===== src/rtl/vmem_seq_if.sv =====
// Bank-side bus of the vector load/store sequencer.
// master: the sequencer (drives start/rw/addr/din); slave: the memory bank.
interface vmem_seq_if #(
  parameter int unsigned DW = 32,
  parameter int unsigned AW = 6
);
  logic          bank_start;
  logic          bank_rw;
  logic [AW-1:0] bank_addr;
  logic [DW-1:0] bank_din;
  logic [DW-1:0] bank_dout;
  logic          bank_ready;
  logic          bank_done;

  modport master (
    output bank_start, bank_rw, bank_addr, bank_din,
    input  bank_dout, bank_ready, bank_done
  );

  modport slave (
    input  bank_start, bank_rw, bank_addr, bank_din,
    output bank_dout, bank_ready, bank_done
  );
endinterface


===== src/rtl/vmem_seq.sv =====
// Strided vector load/store sequencer in front of a single memory bank.
// One command (base, stride, vl) is expanded into vl bank accesses, strictly in
// element order with at most one access outstanding. Stores scatter the latched
// operand; loads gather into vout.
// Optional build macro VMEM_TIMEOUT_EN adds a per-element watchdog that aborts a
// stalled command and raises a sticky err flag.
module vmem_seq #(
  parameter int unsigned VLMAX = 8,
  parameter int unsigned DW    = 32,
  parameter int unsigned AW    = 6,
  parameter int unsigned VLW   = 4,
  parameter int unsigned TMO   = 16
) (
  input  logic                clk,
  input  logic                reset,
  input  logic                cmd_valid,
  output logic                cmd_ready,
  input  logic                cmd_rw,
  input  logic [AW-1:0]       cmd_base,
  input  logic [AW-1:0]       cmd_stride,
  input  logic [VLW-1:0]      cmd_vl,
  input  logic [VLMAX*DW-1:0] vin,
  output logic [VLMAX*DW-1:0] vout,
  output logic                seq_done,
  output logic                busy,
  output logic                err,
  vmem_seq_if.master          bank
);

  // Parameter sanity: cmd_vl must be able to hold VLMAX, watchdog limit non-zero.
  if (VLMAX == 0 || VLMAX >= (1 << VLW) || TMO == 0) begin : g_bad_params
    $error("vmem_seq: inconsistent parameters");
  end

  localparam logic [VLW-1:0] VlMax = VLW'(VLMAX);

  typedef enum logic [1:0] {StIdle, StIssue, StWait, StFinish} state_e;

  state_e                state_q, state_d;
  logic                  rw_q, rw_d;
  logic [AW-1:0]         addr_q, addr_d;
  logic [AW-1:0]         stride_q, stride_d;
  logic [VLW-1:0]        vl_q, vl_d;
  logic [VLW-1:0]        idx_q, idx_d;
  logic [VLMAX*DW-1:0]   vin_q, vin_d;
  logic [VLMAX*DW-1:0]   vout_q, vout_d;
  logic                  cmd_ready_q, cmd_ready_d;
  logic                  seq_done_q, seq_done_d;
  logic                  busy_q, busy_d;
  logic                  bank_start_q, bank_start_d;
  logic                  bank_rw_q, bank_rw_d;
  logic [AW-1:0]         bank_addr_q, bank_addr_d;
  logic [DW-1:0]         bank_din_q, bank_din_d;

  logic [VLW-1:0]        vl_clamped;
  logic [VLW-1:0]        idx_next;
  logic [DW-1:0]         vin_elem;

`ifdef VMEM_TIMEOUT_EN
  localparam int unsigned TcW = $clog2(TMO + 1);
  logic [TcW-1:0]        tmo_q, tmo_d;
  logic                  err_q, err_d;
`endif

  assign vl_clamped = (cmd_vl > VlMax) ? VlMax : cmd_vl;
  assign idx_next   = idx_q + VLW'(1);

  // Select store operand element idx_q.
  always_comb begin
    vin_elem = '0;
    for (int e = 0; e < VLMAX; e++) begin
      if (idx_q == VLW'(e)) vin_elem = vin_q[e*DW +: DW];
    end
  end

  // Next-state and registered-output logic of the sequencer FSM.
  always_comb begin
    state_d      = state_q;
    rw_d         = rw_q;
    addr_d       = addr_q;
    stride_d     = stride_q;
    vl_d         = vl_q;
    idx_d        = idx_q;
    vin_d        = vin_q;
    vout_d       = vout_q;
    cmd_ready_d  = cmd_ready_q;
    seq_done_d   = 1'b0;
    busy_d       = busy_q;
    bank_start_d = 1'b0;
    bank_rw_d    = bank_rw_q;
    bank_addr_d  = bank_addr_q;
    bank_din_d   = bank_din_q;
`ifdef VMEM_TIMEOUT_EN
    tmo_d        = tmo_q;
    err_d        = err_q;
`endif

    case (state_q)
      StIdle: begin
        // cmd_ready rises one cycle after the seq_done pulse.
        cmd_ready_d = 1'b1;
        if (cmd_valid && cmd_ready_q) begin
          rw_d        = cmd_rw;
          addr_d      = cmd_base;
          stride_d    = cmd_stride;
          vl_d        = vl_clamped;
          vin_d       = vin;
          idx_d       = '0;
          cmd_ready_d = 1'b0;
          busy_d      = 1'b1;
          state_d     = (vl_clamped == '0) ? StFinish : StIssue;
        end
      end

      StIssue: begin
        if (bank.bank_ready) begin
          bank_start_d = 1'b1;
          bank_rw_d    = rw_q;
          bank_addr_d  = addr_q;
          if (rw_q) bank_din_d = vin_elem;
`ifdef VMEM_TIMEOUT_EN
          tmo_d        = '0;
`endif
          state_d      = StWait;
        end
      end

      StWait: begin
        // bank_ready is deliberately ignored: it stays high one cycle after start.
        if (bank.bank_done) begin
          if (!rw_q) begin
            for (int e = 0; e < VLMAX; e++) begin
              if (idx_q == VLW'(e)) vout_d[e*DW +: DW] = bank.bank_dout;
            end
          end
          idx_d   = idx_next;
          addr_d  = addr_q + stride_q;
          state_d = (idx_next == vl_q) ? StFinish : StIssue;
        end
`ifdef VMEM_TIMEOUT_EN
        else if (tmo_q == TcW'(TMO - 1)) begin
          // Abort: remaining elements are skipped, gathered elements are kept.
          err_d      = 1'b1;
          seq_done_d = 1'b1;
          busy_d     = 1'b0;
          state_d    = StIdle;
        end else begin
          tmo_d = tmo_q + TcW'(1);
        end
`endif
      end

      StFinish: begin
        seq_done_d = 1'b1;
        busy_d     = 1'b0;
        state_d    = StIdle;
      end

      default: state_d = StIdle;
    endcase
  end

  // State and output registers, synchronous reset.
  always_ff @(posedge clk) begin
    if (reset) begin
      state_q      <= StIdle;
      rw_q         <= 1'b0;
      addr_q       <= '0;
      stride_q     <= '0;
      vl_q         <= '0;
      idx_q        <= '0;
      vin_q        <= '0;
      vout_q       <= '0;
      cmd_ready_q  <= 1'b1;
      seq_done_q   <= 1'b0;
      busy_q       <= 1'b0;
      bank_start_q <= 1'b0;
      bank_rw_q    <= 1'b0;
      bank_addr_q  <= '0;
      bank_din_q   <= '0;
`ifdef VMEM_TIMEOUT_EN
      tmo_q        <= '0;
      err_q        <= 1'b0;
`endif
    end else begin
      state_q      <= state_d;
      rw_q         <= rw_d;
      addr_q       <= addr_d;
      stride_q     <= stride_d;
      vl_q         <= vl_d;
      idx_q        <= idx_d;
      vin_q        <= vin_d;
      vout_q       <= vout_d;
      cmd_ready_q  <= cmd_ready_d;
      seq_done_q   <= seq_done_d;
      busy_q       <= busy_d;
      bank_start_q <= bank_start_d;
      bank_rw_q    <= bank_rw_d;
      bank_addr_q  <= bank_addr_d;
      bank_din_q   <= bank_din_d;
`ifdef VMEM_TIMEOUT_EN
      tmo_q        <= tmo_d;
      err_q        <= err_d;
`endif
    end
  end

  assign cmd_ready       = cmd_ready_q;
  assign seq_done        = seq_done_q;
  assign busy            = busy_q;
  assign vout            = vout_q;
  assign bank.bank_start = bank_start_q;
  assign bank.bank_rw    = bank_rw_q;
  assign bank.bank_addr  = bank_addr_q;
  assign bank.bank_din   = bank_din_q;

`ifdef VMEM_TIMEOUT_EN
  assign err = err_q;
`else
  assign err = 1'b0;
`endif

endmodule


===== src/flat_wrapper.sv =====
// flat-port wrapper written by rule: the top's interface ports become plain ports
module vmem_seq_flat 
#(
  parameter int unsigned VLMAX = 8,
  parameter int unsigned DW    = 32,
  parameter int unsigned AW    = 6,
  parameter int unsigned VLW   = 4,
  parameter int unsigned TMO   = 16
)
  (clk, reset, cmd_valid, cmd_ready, cmd_rw, cmd_base, cmd_stride, cmd_vl, vin, vout, seq_done, busy, err, bank_bank_start, bank_bank_rw, bank_bank_addr, bank_bank_din, bank_bank_dout, bank_bank_ready, bank_bank_done);
  vmem_seq_if #(.DW(DW), .AW(AW)) bank_i ();
  input  logic clk;
  input  logic reset;
  input  logic cmd_valid;
  output logic cmd_ready;
  input  logic cmd_rw;
  input  logic [AW-1:0] cmd_base;
  input  logic [AW-1:0] cmd_stride;
  input  logic [VLW-1:0] cmd_vl;
  input  logic [VLMAX*DW-1:0] vin;
  output logic [VLMAX*DW-1:0] vout;
  output logic seq_done;
  output logic busy;
  output logic err;
  output wire logic [$bits(bank_i.bank_start)-1:0] bank_bank_start;
  output wire logic [$bits(bank_i.bank_rw)-1:0] bank_bank_rw;
  output wire logic [$bits(bank_i.bank_addr)-1:0] bank_bank_addr;
  output wire logic [$bits(bank_i.bank_din)-1:0] bank_bank_din;
  input wire logic [$bits(bank_i.bank_dout)-1:0] bank_bank_dout;
  input wire logic [$bits(bank_i.bank_ready)-1:0] bank_bank_ready;
  input wire logic [$bits(bank_i.bank_done)-1:0] bank_bank_done;
  assign bank_bank_start = bank_i.bank_start;
  assign bank_bank_rw = bank_i.bank_rw;
  assign bank_bank_addr = bank_i.bank_addr;
  assign bank_bank_din = bank_i.bank_din;
  assign bank_i.bank_dout = bank_bank_dout;
  assign bank_i.bank_ready = bank_bank_ready;
  assign bank_i.bank_done = bank_bank_done;
  vmem_seq #(.VLMAX(VLMAX), .DW(DW), .AW(AW), .VLW(VLW), .TMO(TMO)) u_core (.clk(clk), .reset(reset), .cmd_valid(cmd_valid), .cmd_ready(cmd_ready), .cmd_rw(cmd_rw), .cmd_base(cmd_base), .cmd_stride(cmd_stride), .cmd_vl(cmd_vl), .vin(vin), .vout(vout), .seq_done(seq_done), .busy(busy), .err(err), .bank(bank_i));
endmodule

===== config.mk =====
export PLATFORM = asap7
export DESIGN_NAME = vmem_seq_flat
export DESIGN_NICKNAME = d
export VERILOG_FILES = /design/src/rtl/vmem_seq_if.sv /design/src/rtl/vmem_seq.sv /design/src/flat_wrapper.sv
export SDC_FILE = /design/constraint.sdc
export NUM_CORES = 1
export LEC_CHECK = 0
export ABC_AREA = 1
export BUFFER_PORTS_ARGS = -buffer_cell BUFx4_ASAP7_75t_R
export CAP_MARGIN = 20
export CORE_ASPECT_RATIO = 1.25
export CORE_MARGIN = 1
export CORE_UTILIZATION = 35
export CORNER = TC
export CTS_BUF_LIST = BUFx8_ASAP7_75t_R
export DETAILED_ROUTE_END_ITERATION = 10
export HOLD_SLACK_MARGIN = 3.0
export PLACE_DENSITY = 0.69
export SLEW_MARGIN = 40
export SYNTH_ARGS = -nofsm -noshare
export SYNTH_HDL_FRONTEND = slang
export SYNTH_SLANG_ARGS = --single-unit

===== constraint.sdc =====
# times in ps, capacitances in fF
create_clock -name clk -period 540 [get_ports clk]
set_input_delay 27 -clock clk [delete_from_list [all_inputs] [get_ports clk]]
set_output_delay 27 -clock clk [all_outputs]
set_load 5 [all_outputs]

### Yosys cells after proc, flatten, opt, wreduce, memory -nomap -nowiden

Index checks and enable logic that the tools add are counted.

* add/subtract/negate cells: 2
* reduce and logical (&&, ||, !) cells: 21
* muxes and demuxes: 26
* eq/ne operators: 14
* magnitude comparators: 1
* bitwise operators: 2

Operator list (count)
* $mux 32: 8
* $reduce_and 4->1: 8
* $eq 4x3->1 const B: 4
* $mux 4: 3
* $mux 6: 2
* $pmux 6 s2: 1
* $mux 2: 5
* $reduce_and 3->1: 3
* $eq 4x2->1 const B: 2
* $logic_not 4->1: 2
* $pmux 2 s4: 1
* $pmux 4 s2: 1
* $add 6x6->6: 1
* $reduce_and 2->1: 3
* $add 4x1->4 const B: 1
* $eq 2x2->1 const B: 2
* $eq 4x1->1 const B: 1
* $eq 4x4->1: 1
* $gt 4x4->1 const B: 1
* $mux 1: 4
* $ne 2x2->1 const B: 2
* $reduce_bool 2->1: 2
* $eq 2x1->1 const B: 1
* $logic_not 2->1: 1
* other kinds (5): 6

* output and inout port bits: 300
* bits of input ports: 310
* logic and storage cells: 88
* bits in registers: 578

### Depth between registers and ports, before layout

Gate-level depths: netlist of the first run.

* depth after elaboration: 9
* gate-level depth with buffers: 10

### Worst setup path after synthesis of the first run

No wires, ideal clock.

* path kind: register -> register
* start: reg u_core.addr_q[0]
* end: reg u_core.addr_q[5]
* setup time: 21.6 ps
* path buffers: 1
* period minus slack after synthesis: 316.0 ps
* data arrival time: 294.4 ps
* path slack: 224.0 ps
* cell stages (with the launch flop): 11
* required time: 518.4 ps
* path through: DFFHQNx1 -> OR2x2 -> BUFx2 -> OA21x2 -> OAI22x1 -> FAx1 -> FAx1 -> XOR2x2 -> XOR2x2 -> AO21x1 -> AOI21x1

* longest elaborated chain between the ends: 3

Ends and longest elaborated chain
* start: declaration: line vmem_seq.sv:41 `logic [AW-1:0] addr_q, addr_d;`
* start signal: assignment: line vmem_seq.sv:188 `addr_q <= addr_d;`
* $add 6x6->6: line vmem_seq.sv:137 `addr_d = addr_q + stride_q;`
* $mux 6: line vmem_seq.sv:130 `if (bank.bank_done) begin`
* $pmux 6 s2: line vmem_seq.sv:98 `case (state_q)`

No other way between the ends. The select of a mux whose other input is x is not followed.
A chain may end at the register's enable or synchronous reset.

### Worst setup path after layout of the first run

* start: reg u_core.state_q[0]
* end: reg u_core.vin_q[56]

* longest elaborated chain between the ends: 2

Ends and longest elaborated chain
* start: declaration: line vmem_seq.sv:39 `state_e state_q, state_d;`
* start signal: assignment: line vmem_seq.sv:166 `state_q <= StIdle;`
* start signal: assignment: line vmem_seq.sv:186 `state_q <= state_d;`
* $logic_not 2->1: line vmem_seq.sv:98
* $reduce_and 2->1 (no line)
* end signal: assignment: line vmem_seq.sv:192 `vin_q <= vin_d;`
* end: declaration: line vmem_seq.sv:45 `logic [VLMAX*DW-1:0] vin_q, vin_d;`

No other way between the ends.

==> impl_metrics.ini, run 1 <==
[setup_path]
cp-startpoint = u_core.state_q[0]
r2r_cells = 8
critPathMaxFanout = 78
r2r-start = u_core.state_q[0]
arrival_ps = 542
cp-start-kind = flop
crit_required_ps = 628
path_class = reg2reg
cp-end-kind = flop

[placement]
place_congestion = 0.566
hpwl_um = 8360
port_buffers = 608
dp_cells = 3485

[route]
route.detailed.drc = 0
routedWlPerCell_um = 2.72
drt-initial-drc-count = 582
dr.pass1.iters = 4
drt-total-wl_um = 12000
viasPerCell = 6.91
antenna_left = 0
vias = 30556

[sta]
maxSlewViolCount = 0
final.setup_skew_ps = 6.65
tightest_slew_ps = 189
max_slew_margin_pct = 40.9
rsz0062_at_grt = false
max_clock_freq_mhz = 2200
min_period_ps = 455
tns_ps = 0
fin_crit_sh_pct = 84.2
setup_viol = 0
final-hold-violation-count = 0

[synth]
synthTopCellsByCount = 578 x DFFHQNx1, 398 x INVx1, 307 x NOR2x1
synth_area_um2 = 379
synth_fp_nets = 3044
yosysWarningCount = 1
ys.flop_type = DFFHQNx1
synth-async-reset-ratio_pct = 0
yosysTopAreaCellShare_pct = 44.5
yosysSeqAreaShare_pct = 44.5
synth.area.top_cells = DFFHQNx1 45%, AOI211x1 11%, NOR2x1 7.1%, OA211x2 7.1%, NAND2x1 5.9%
avgSynthCellArea_um2 = 0.139
netlist_instances = 2731
ys_ff_latch = 578
synth_top_area_cell = DFFHQNx1
ys_types = 32
post-synth-top-count-cell = DFFHQNx1

[clocking]
htreeDepth = 3
cts_setup_buffers = 0
clock_sinks = 578
clock_latency_ps = 92
clockBufferDepth = 3
clkTransAtPathRegs_ps = 15
cts_root_buf = BUFx8
cts_resized = 0
ctsHoldBuffers = 724
cts_tree = built
cts_made_buffers = 73

[floorplanning]
die_y_um = 38.8
fp.dieW_um = 31.4
rows = 135
initial_core_util_pct = 35.4
core_um2 = 1070
pin_count = 610
die_area_um2 = 1220

[layout]
nFillCells = 4933
stdcell_count = 4422
drive_gt1_share_pct = 47.8
finalNetCount = 4345
antenna_cells = 0
syn2layout_area_growth_pct = 36.4

[global_routing]
grt_max_degree = 164
grt_pass1_wl_um = 17200
global_route.usage.m4_pct = 5.84
grtUsagem2_pct = 24.4
use_m3_pct = 22.9
grt.busiest_layer = M2
gr-total-overflow = 0
grt_pass1_vias = 27285
track_usage_pct = 11.4

[pwr]
ir_drop_mv = 3.16
p_leak_nw = 486
powerDensity_nw_per_um2 = 7560

[job]
max_cap_viol_count = 0

[hold_path]
holdPathStages = 4
hold_start = vin[201]
hp-class = in2reg

[run_status]
status = finished clean
worst max-delay path, stage by stage (launching register included):
cell and delay, ps:
DFFHQNx1 78, AND2x2 39, NAND2x1 60, BUFx6f 44, BUFx10 41, BUFx24 48
NAND2x1 17, OA211x2 39, BUFx2 22
where the power goes:
| group | total, mW | internal (mW) | switching, mW |
|---|---|---|---|
| Sequential | 1.74 | 1.59 | 0.151 |
| Clock | 1.07 | 0.581 | 0.488 |
| Combinational | 1.10 | 0.544 | 0.553 |
area by class of cell:
cell class              instances  area [um2]  area share [%]
clock buffers                  90        15.7            3.05
clock inverters                37        2.45           0.474
inverters                     406        18.0            3.48
multi-input cells            1503         173            33.6
flip-flops and latches        578         169            32.6
well taps                     338        9.86            1.91
tie cells                       1      0.0437         0.00847
repair buffers               1469         129            24.9
metal layers:
metal  vias to the layer above  wire, um
M5                           0       413
M4                         326      1660
M1                       11647         -
M3                        2107      5760
M2                       16476      4170
M6                           0         0
M7                           -         0
path summary, 6_finish.rpt:
| check | endpoint | slack, ps |
|---|---|---|
| worst max register to register | u_core.vin_q[56] | 85 |
| worst min register to register | u_core.vl_q[3] | 56 |
| worst min-delay path | u_core.vin_q[201] | 12 |
| worst max-delay path | u_core.vin_q[56] | 85 |
registers in the layout (all words and copies together), names as in the netlist, 2 cells and up:
register and count:
u_core.addr_q 6, u_core.state_q 2, u_core.idx_q 4, u_core.vout 256, u_core.bank.bank_din 32, u_core.bank.bank_addr 6
u_core.vl_q 4, u_core.vin_q 256, u_core.stride_q 6
through the flow:
stage	worst slack, ps	utilization, %	power [mW]	area [um2]	hold WS [ps]
floorplan	224	-	2.49	379	42.4
global placement	124	40.8	2.67	437	55.7
detailed placement	116	40.9	2.68	438	56.4
CTS	110	47.6	3.88	509	-25.6
global route	78.8	48.2	4.00	517	3.01
finish	85.1	48.2	3.90	517	11.6
kinds of logic after synthesis:
group	synth area share (%)
xor+xnor	0.254
other cells	0.0116
flops	44.5
fa+ha+maj	0.162
simple gates	17.5
compound gates	27.9
buf+inv	9.67
cell usage in the layout, fill, tap and decap left out, types with 3 or more instances in the layout:
cell type	netlist	routed
OAI21x1	30	30
AOI21x1	51	51
OAI22x1	71	71
INVx3	3	7
XOR2x2	4	4
OA21x2	104	104
AND3x1	34	34
BUFx6f	1	17
INVx1	398	415
NOR2x2	5	5
BUFx10	0	4
INVx2	5	11
FAx1	3	3
AOI22x1	3	3
AND2x2	8	8
OA211x2	229	229
AOI211x1	248	248
BUFx3	45	33
BUFx8	0	90
NOR2x1	307	307
OR3x1	37	37
NAND2x2	12	12
NAND3x1	13	13
DFFHQNx1	578	578
NAND2x1	254	254
INVx4	0	7
BUFx24	0	4
AO21x1	51	51
BUFx2	191	803
BUFx4	1	607
NOR3x1	35	35
Power figures use the tool's default switching activity.
==> run 2: changes to the inputs <==
--- a/config.mk
+++ b/config.mk
@@ -5,7 +5,7 @@
 export SDC_FILE = /design/constraint.sdc
 export NUM_CORES = 1
 export LEC_CHECK = 0
-export ABC_AREA = 1
+export ABC_AREA = 0
 export BUFFER_PORTS_ARGS = -buffer_cell BUFx4_ASAP7_75t_R
 export CAP_MARGIN = 20
 export CORE_ASPECT_RATIO = 1.25
@@ -15,7 +15,7 @@
 export CTS_BUF_LIST = BUFx8_ASAP7_75t_R
 export DETAILED_ROUTE_END_ITERATION = 10
 export HOLD_SLACK_MARGIN = 3.0
-export PLACE_DENSITY = 0.69
+export PLACE_DENSITY = 0.71
 export SLEW_MARGIN = 40
 export SYNTH_ARGS = -nofsm -noshare
 export SYNTH_HDL_FRONTEND = slang
==> constraint.sdc (replaced) <==
# times in ps, capacitances in fF
create_clock -name clk -period 380 [get_ports clk]
set_input_delay 19 -clock clk [delete_from_list [all_inputs] [get_ports clk]]
set_output_delay 19 -clock clk [all_outputs]
set_load 5 [all_outputs]
==> impl_metrics.ini, run 2 <==
[run_status]
status = complete, but fails checks
violations = setup timing

[placement]
place_congestion = 0.583
placedInstanceArea_um2 = 415
port_buffers = 608
hpwl_um = 8390
place_ws_ps = 28.8

[clocking]
cts_tree = built
clockBufferDepth = 3
htreeDepth = 3
clock_latency_ps = 93
cts_setup_buffers = 0
cts_root_buf = BUFx8
cts_made_buffers = 71
clock_sinks = 578
clkTransAtPathRegs_ps = 16

[setup_path]
crit_required_ps = 458
cp-end-kind = flop
cp_cell_sequence = INVx2 -> OR4x1 -> BUFx24 -> BUFx24 -> NAND2x1 -> OA211x2 -> BUFx2
path_class = reg2reg
cp_slowest_stage_delay_ps = 69
cp-start-kind = flop
crit_family = buffers and inverters
critPathMaxFanout = 109
cp_common_cell = BUFx24
arrival_ps = 464
crit_buf_inv = 4
critPathSlowestCell = DFFHQNx1

[floorplanning]
pin_count = 610
core_um2 = 1010
die_y_um = 37.6
fp.dieW_um = 30.5
die_area_um2 = 1150
rows = 131
initial_core_util_pct = 35.3

[global_routing]
gr-total-overflow = 0
track_usage_pct = 12.4
grt_max_degree = 143
grt_pass1_vias = 27453
grt_pass1_wl_um = 17400

[sta]
tightest_slew_ps = 240
maxSlewViolCount = 0
fin_ws_ps = -5.95
setup_viol = 2
final.setup_skew_ps = 7.55
final-hold-violation-count = 0
tns_ps = -8.30
max_slew_margin_pct = 25.0
rsz0062_at_grt = false
min_period_ps = 386
fin_crit_sh_pct = 102
max_clock_freq_mhz = 2590

[synth]
yosysSeqAreaShare_pct = 47.4
ys_types = 35
avgSynthCellArea_um2 = 0.138
synth_fp_nets = 2890
yosysTopAreaCellShare_pct = 47.4
synth_area_um2 = 356
ys.flop_type = DFFHQNx1
post-synth-top-count-cell = DFFHQNx1
ys_ff_latch = 578
synthTopCellsByCount = 578 x DFFHQNx1, 547 x OA211x2, 449 x NAND2x1
netlist_instances = 2577
yosysWarningCount = 1
synth.area.top_cells = DFFHQNx1 47%, OA211x2 18%, NAND2x1 11%, BUFx2 4.0%, INVx1 3.9%
synth-async-reset-ratio_pct = 0
synth_top_area_cell = DFFHQNx1

[route]
wl_m3_um = 6060
antenna_left = 0
drt-m2-wl_um = 4130
viasPerCell = 7.32
routedWlPerCell_um = 2.89
wl_m4_um = 1910
dr.pass1.iters = 4
drt-initial-drc-count = 890
route.detailed.drc = 0
drt-total-wl_um = 12600
vias = 31890

[pwr]
seqPwrFrac_pct = 45.6
ir_drop_mv = 2.85
p_int_mw = 3.48
p_leak_nw = 513
powerDensity_nw_per_um2 = 9560
finalPower_mw = 4.77
combinationalPowerShare_pct = 22.4
p_switching_mw = 1.29
clockPowerShare_pct = 32.0
p_sw_share_pct = 27.0

[layout]
final_cell_mix = 882 x BUFx2, 608 x BUFx4, 578 x DFFHQNx1
syn2layout_area_growth_pct = 40.2
fin_area_um2 = 499
drive_gt1_share_pct = 59.5
final_common_cell = BUFx2
antenna_cells = 0
finalNetCount = 4288
final_core_util_pct = 49.5

[job]
max_cap_viol_count = 0

[hold_path]
hp-class = in2reg
run 2: cell types whose count changed in the layout (fill, tap and decap cells not counted), sizes merged, moves of 45 or more:
cell    delta
AO21      +95
AOI21     -46
AOI211   -240
BUF       +92
INV       -86
NAND2    +185
NOR2     -304
OA21      -71
OA211    +318
OA22      +45
OAI22     -68
run 2: power groups by stage:
stage	Sequential [mW]	Combinational (mW)	Clock, mW
after floorplan	2.20	0.607	0
after global placement	2.23	0.789	0
after detailed placement	2.23	0.792	0
after CTS	2.17	0.988	1.52
after global routing	2.18	1.10	1.59
final	2.18	1.07	1.53
run 2: final timing paths:
kind,start,slack (ps),cells after the start,to
max,u_core.state_q[0],-6,7,u_core.vin_q[88]
min,cmd_rw,11,4,u_core.rw_q
max reg2reg,u_core.state_q[0],-6,7,u_core.vin_q[88]
min reg2reg,u_core.bank.bank_din[16],61,1,u_core.bank.bank_din[16]
run 2: metrics by stage:
step | hold WS, ps | cells
2_1_floorplan | 32.1 | 2577
3_3_place_gp | 49.8 | 3346
3_5_place_dp | 50.0 | 3346
4_1_cts | -38.1 | 4172
5_1_grt | 3.23 | 4358
6_report | 10.7 | 4358
run 2: what timing repair did:
action                                  4_1_cts  5_1_grt
endpoints found under the hold margin       533      301
endpoints found under the setup margin        0       21
hold buffers                                698      184
gates resized for setup                       0        3
run 2: layout make-up:
class                      instances  area [um2]
fill                            4549         508
sequential                       578         169
multi-input combinational       1444         154
timing repair buffer            1560         135
clock buffer                      91        15.9
inverter                         319        14.0
tap                              328        9.56
clock inverter                    37        2.06
tie                                1      0.0437
run 2: layer usage:
| layer | global-route usage, % | vias up |
|---|---|---|
| M7 | 0 | - |
| M6 | 0 | 0 |
| M5 | 3.48 | 4 |
| M4 | 6.07 | 364 |
| M3 | 24.9 | 2754 |
| M2 | 26.2 | 17049 |
| M1 | - | 11719 |
run 2: tightest hold or removal path, delay by kind of cell:
kind / cells / cell delay, ps
AOI/OAI and AO/OA: 1 / 22
buffers and inverters: 2 / 39
and+or+nand+nor: 1 / 18
run 2: kinds of logic (layout without fill, tap and decap cells):
logic type                 count (synthesis)  count (layout)  share of synthesized area [%]
DFF                                      578             578                           47.4
AOI/OAI and AO/OA                        849             849                           28.2
other                                      1               1                         0.0123
and+or+nand+nor                          582             582                           14.4
buffers and inverters                    554            2007                           9.40
adders and majority gates                  5               5                          0.246
xor gates and xnor gates                   8               8                          0.361
==> run 3: changes to the inputs <==
--- a/config.mk
+++ b/config.mk
@@ -10,12 +10,12 @@
 export CAP_MARGIN = 20
 export CORE_ASPECT_RATIO = 1.25
 export CORE_MARGIN = 1
-export CORE_UTILIZATION = 35
+export CORE_UTILIZATION = 50
 export CORNER = TC
 export CTS_BUF_LIST = BUFx8_ASAP7_75t_R
 export DETAILED_ROUTE_END_ITERATION = 10
 export HOLD_SLACK_MARGIN = 3.0
-export PLACE_DENSITY = 0.71
+export PLACE_DENSITY = 0.9
 export SLEW_MARGIN = 40
 export SYNTH_ARGS = -nofsm -noshare
 export SYNTH_HDL_FRONTEND = slang
==> impl_metrics.ini, run 3 (synthesis gave the netlist of run 2 again) <==
[run_status]
status = finished clean

[setup_path]
endpoint = u_core.vout[98]
r2r-end = u_core.vout[98]
path_class = reg2reg
crit_required_ps = 462
critPathSlowestCell = DFFHQNx1
cp_slowest_stage_delay_ps = 56
r2r-start = u_core.state_q[1]
cp_cell_sequence = INVx1 -> NAND2x2 -> NOR2x1 -> BUFx6f -> BUFx24 -> AO21x1 -> OA211x2
critPathMaxFanout = 55
arrival_ps = 455
cp-startpoint = u_core.state_q[1]
cp-end-kind = flop
cp-start-kind = flop
rrSetupSlack_ps = 7
r2r_cells = 7

[hold_path]
hp-class = in2reg

[sta]
fin_crit_sh_pct = 98.2
final.setup_skew_ps = 6.64
final-hold-violation-count = 0
max_slew_margin_pct = 35.6
maxSlewViolCount = 0
tightest_slew_ps = 206
max_clock_freq_mhz = 2680
min_period_ps = 373
setup_viol = 0
tns_ps = 0
rsz0062_at_grt = false

[clocking]
cts_made_buffers = 68
clock_latency_ps = 91
cts_root_buf = BUFx8
clock_sinks = 578
ctsHoldBuffers = 672
cts_setup_buffers = 0
clockBufferDepth = 3
cts_tree = built
htreeDepth = 3
clkTransAtPathRegs_ps = 16
cts_resized = 0

[layout]
final_cell_mix = 866 x BUFx2, 608 x BUFx4, 578 x DFFHQNx1
final-seq-area_um2 = 169
finalNetCount = 4262
syn2layout_area_growth_pct = 38.1
final_common_cell = BUFx2
nFillCells = 2689
multi_input_area_um2 = 154
antenna_cells = 0
drive_gt1_share_pct = 58.9

[route]
vias = 33690
dr.pass1.iters = 6
drt-total-wl_um = 13300
viasPerCell = 7.99
drt-initial-drc-count = 1166
route.detailed.drc = 0
routedWlPerCell_um = 3.17
antenna_left = 0

[placement]
hpwl_um = 7790
place_congestion = 0.628
port_buffers = 608

[floorplanning]
core_um2 = 707
die_y_um = 31.8
rows = 110
initial_core_util_pct = 50.3
fp.dieW_um = 25.9
die_area_um2 = 823
pin_count = 610

[global_routing]
grt_pass1_vias = 28672
gr-total-overflow = 0
grt_pass1_wl_um = 17600
track_usage_pct = 17.4
grt_max_degree = 130

[pwr]
finalPower_mw = 4.64
powerDensity_nw_per_um2 = 9440
p_leak_nw = 506
ir_drop_mv = 3.41

[job]
max_cap_viol_count = 0
## run 3: worst min path at each step
stage | from | depth (start not counted) | end
2_1_floorplan | cmd_base[2] | 2 | u_core.addr_q[2]
3_3_place_gp | cmd_base[2] | 3 | u_core.addr_q[2]
3_5_place_dp | u_core.bank.bank_din[31] | 1 | u_core.bank.bank_din[31]
4_1_cts | vin[247] | 2 | u_core.vin_q[247]
5_1_grt | vin[237] | 4 | u_core.vin_q[237]
6_report | vin[255] | 4 | u_core.vin_q[255]
## run 3: critical path: cells and delay by family, from the launching register on
family	cells	cell delay, ps
AND/OR/NAND/NOR	2	81
buffers and inverters	3	111
flip-flops	1	56
AO/OA/AOI/OAI	2	72
## run 3: final cells by class
class	instances	share of cell area, %
Clock buffer	75	2.67
Clock inverter	40	0.428
Inverter	319	2.85
Multi-Input combinational cell	1444	31.3
Sequential cell	578	34.3
Tap cell	220	1.31
Tie cell	1	0.00891
Timing Repair Buffer	1537	27.1
## run 3: metrics by stage
stage               instances  setup slack, ps  hold slack (ps)  util [%]  instance area [um2]
floorplan                2577             34.0             32.1         -                  356
global placement         3230             37.9             58.2      58.2                  412
global route             4214             1.17             2.46      69.4                  491
CTS                      4017             30.1            -34.3      67.3                  476
finish                   4214             7.01             4.93      69.4                  491
detailed placement       3230             31.6             58.0      58.2                  412
## run 3: layer usage
metal	up-vias	GRT usage (%)	routed length, um
M1	11657	-	-
M2	17230	34.1	3500
M3	3991	35.2	6330
M4	770	7.60	2280
M5	32	8.72	1170
M6	10	0.0829	15
M7	-	0.346	50
## run 3: where the power goes
part / switching, mW / leakage, nW / total (mW) / internal [mW]
clock network: 0.671 / 19.5 / 1.36 / 0.692
logic: 0.499 / 358 / 1.09 / 0.590
registers: 0.133 / 128 / 2.18 / 2.05
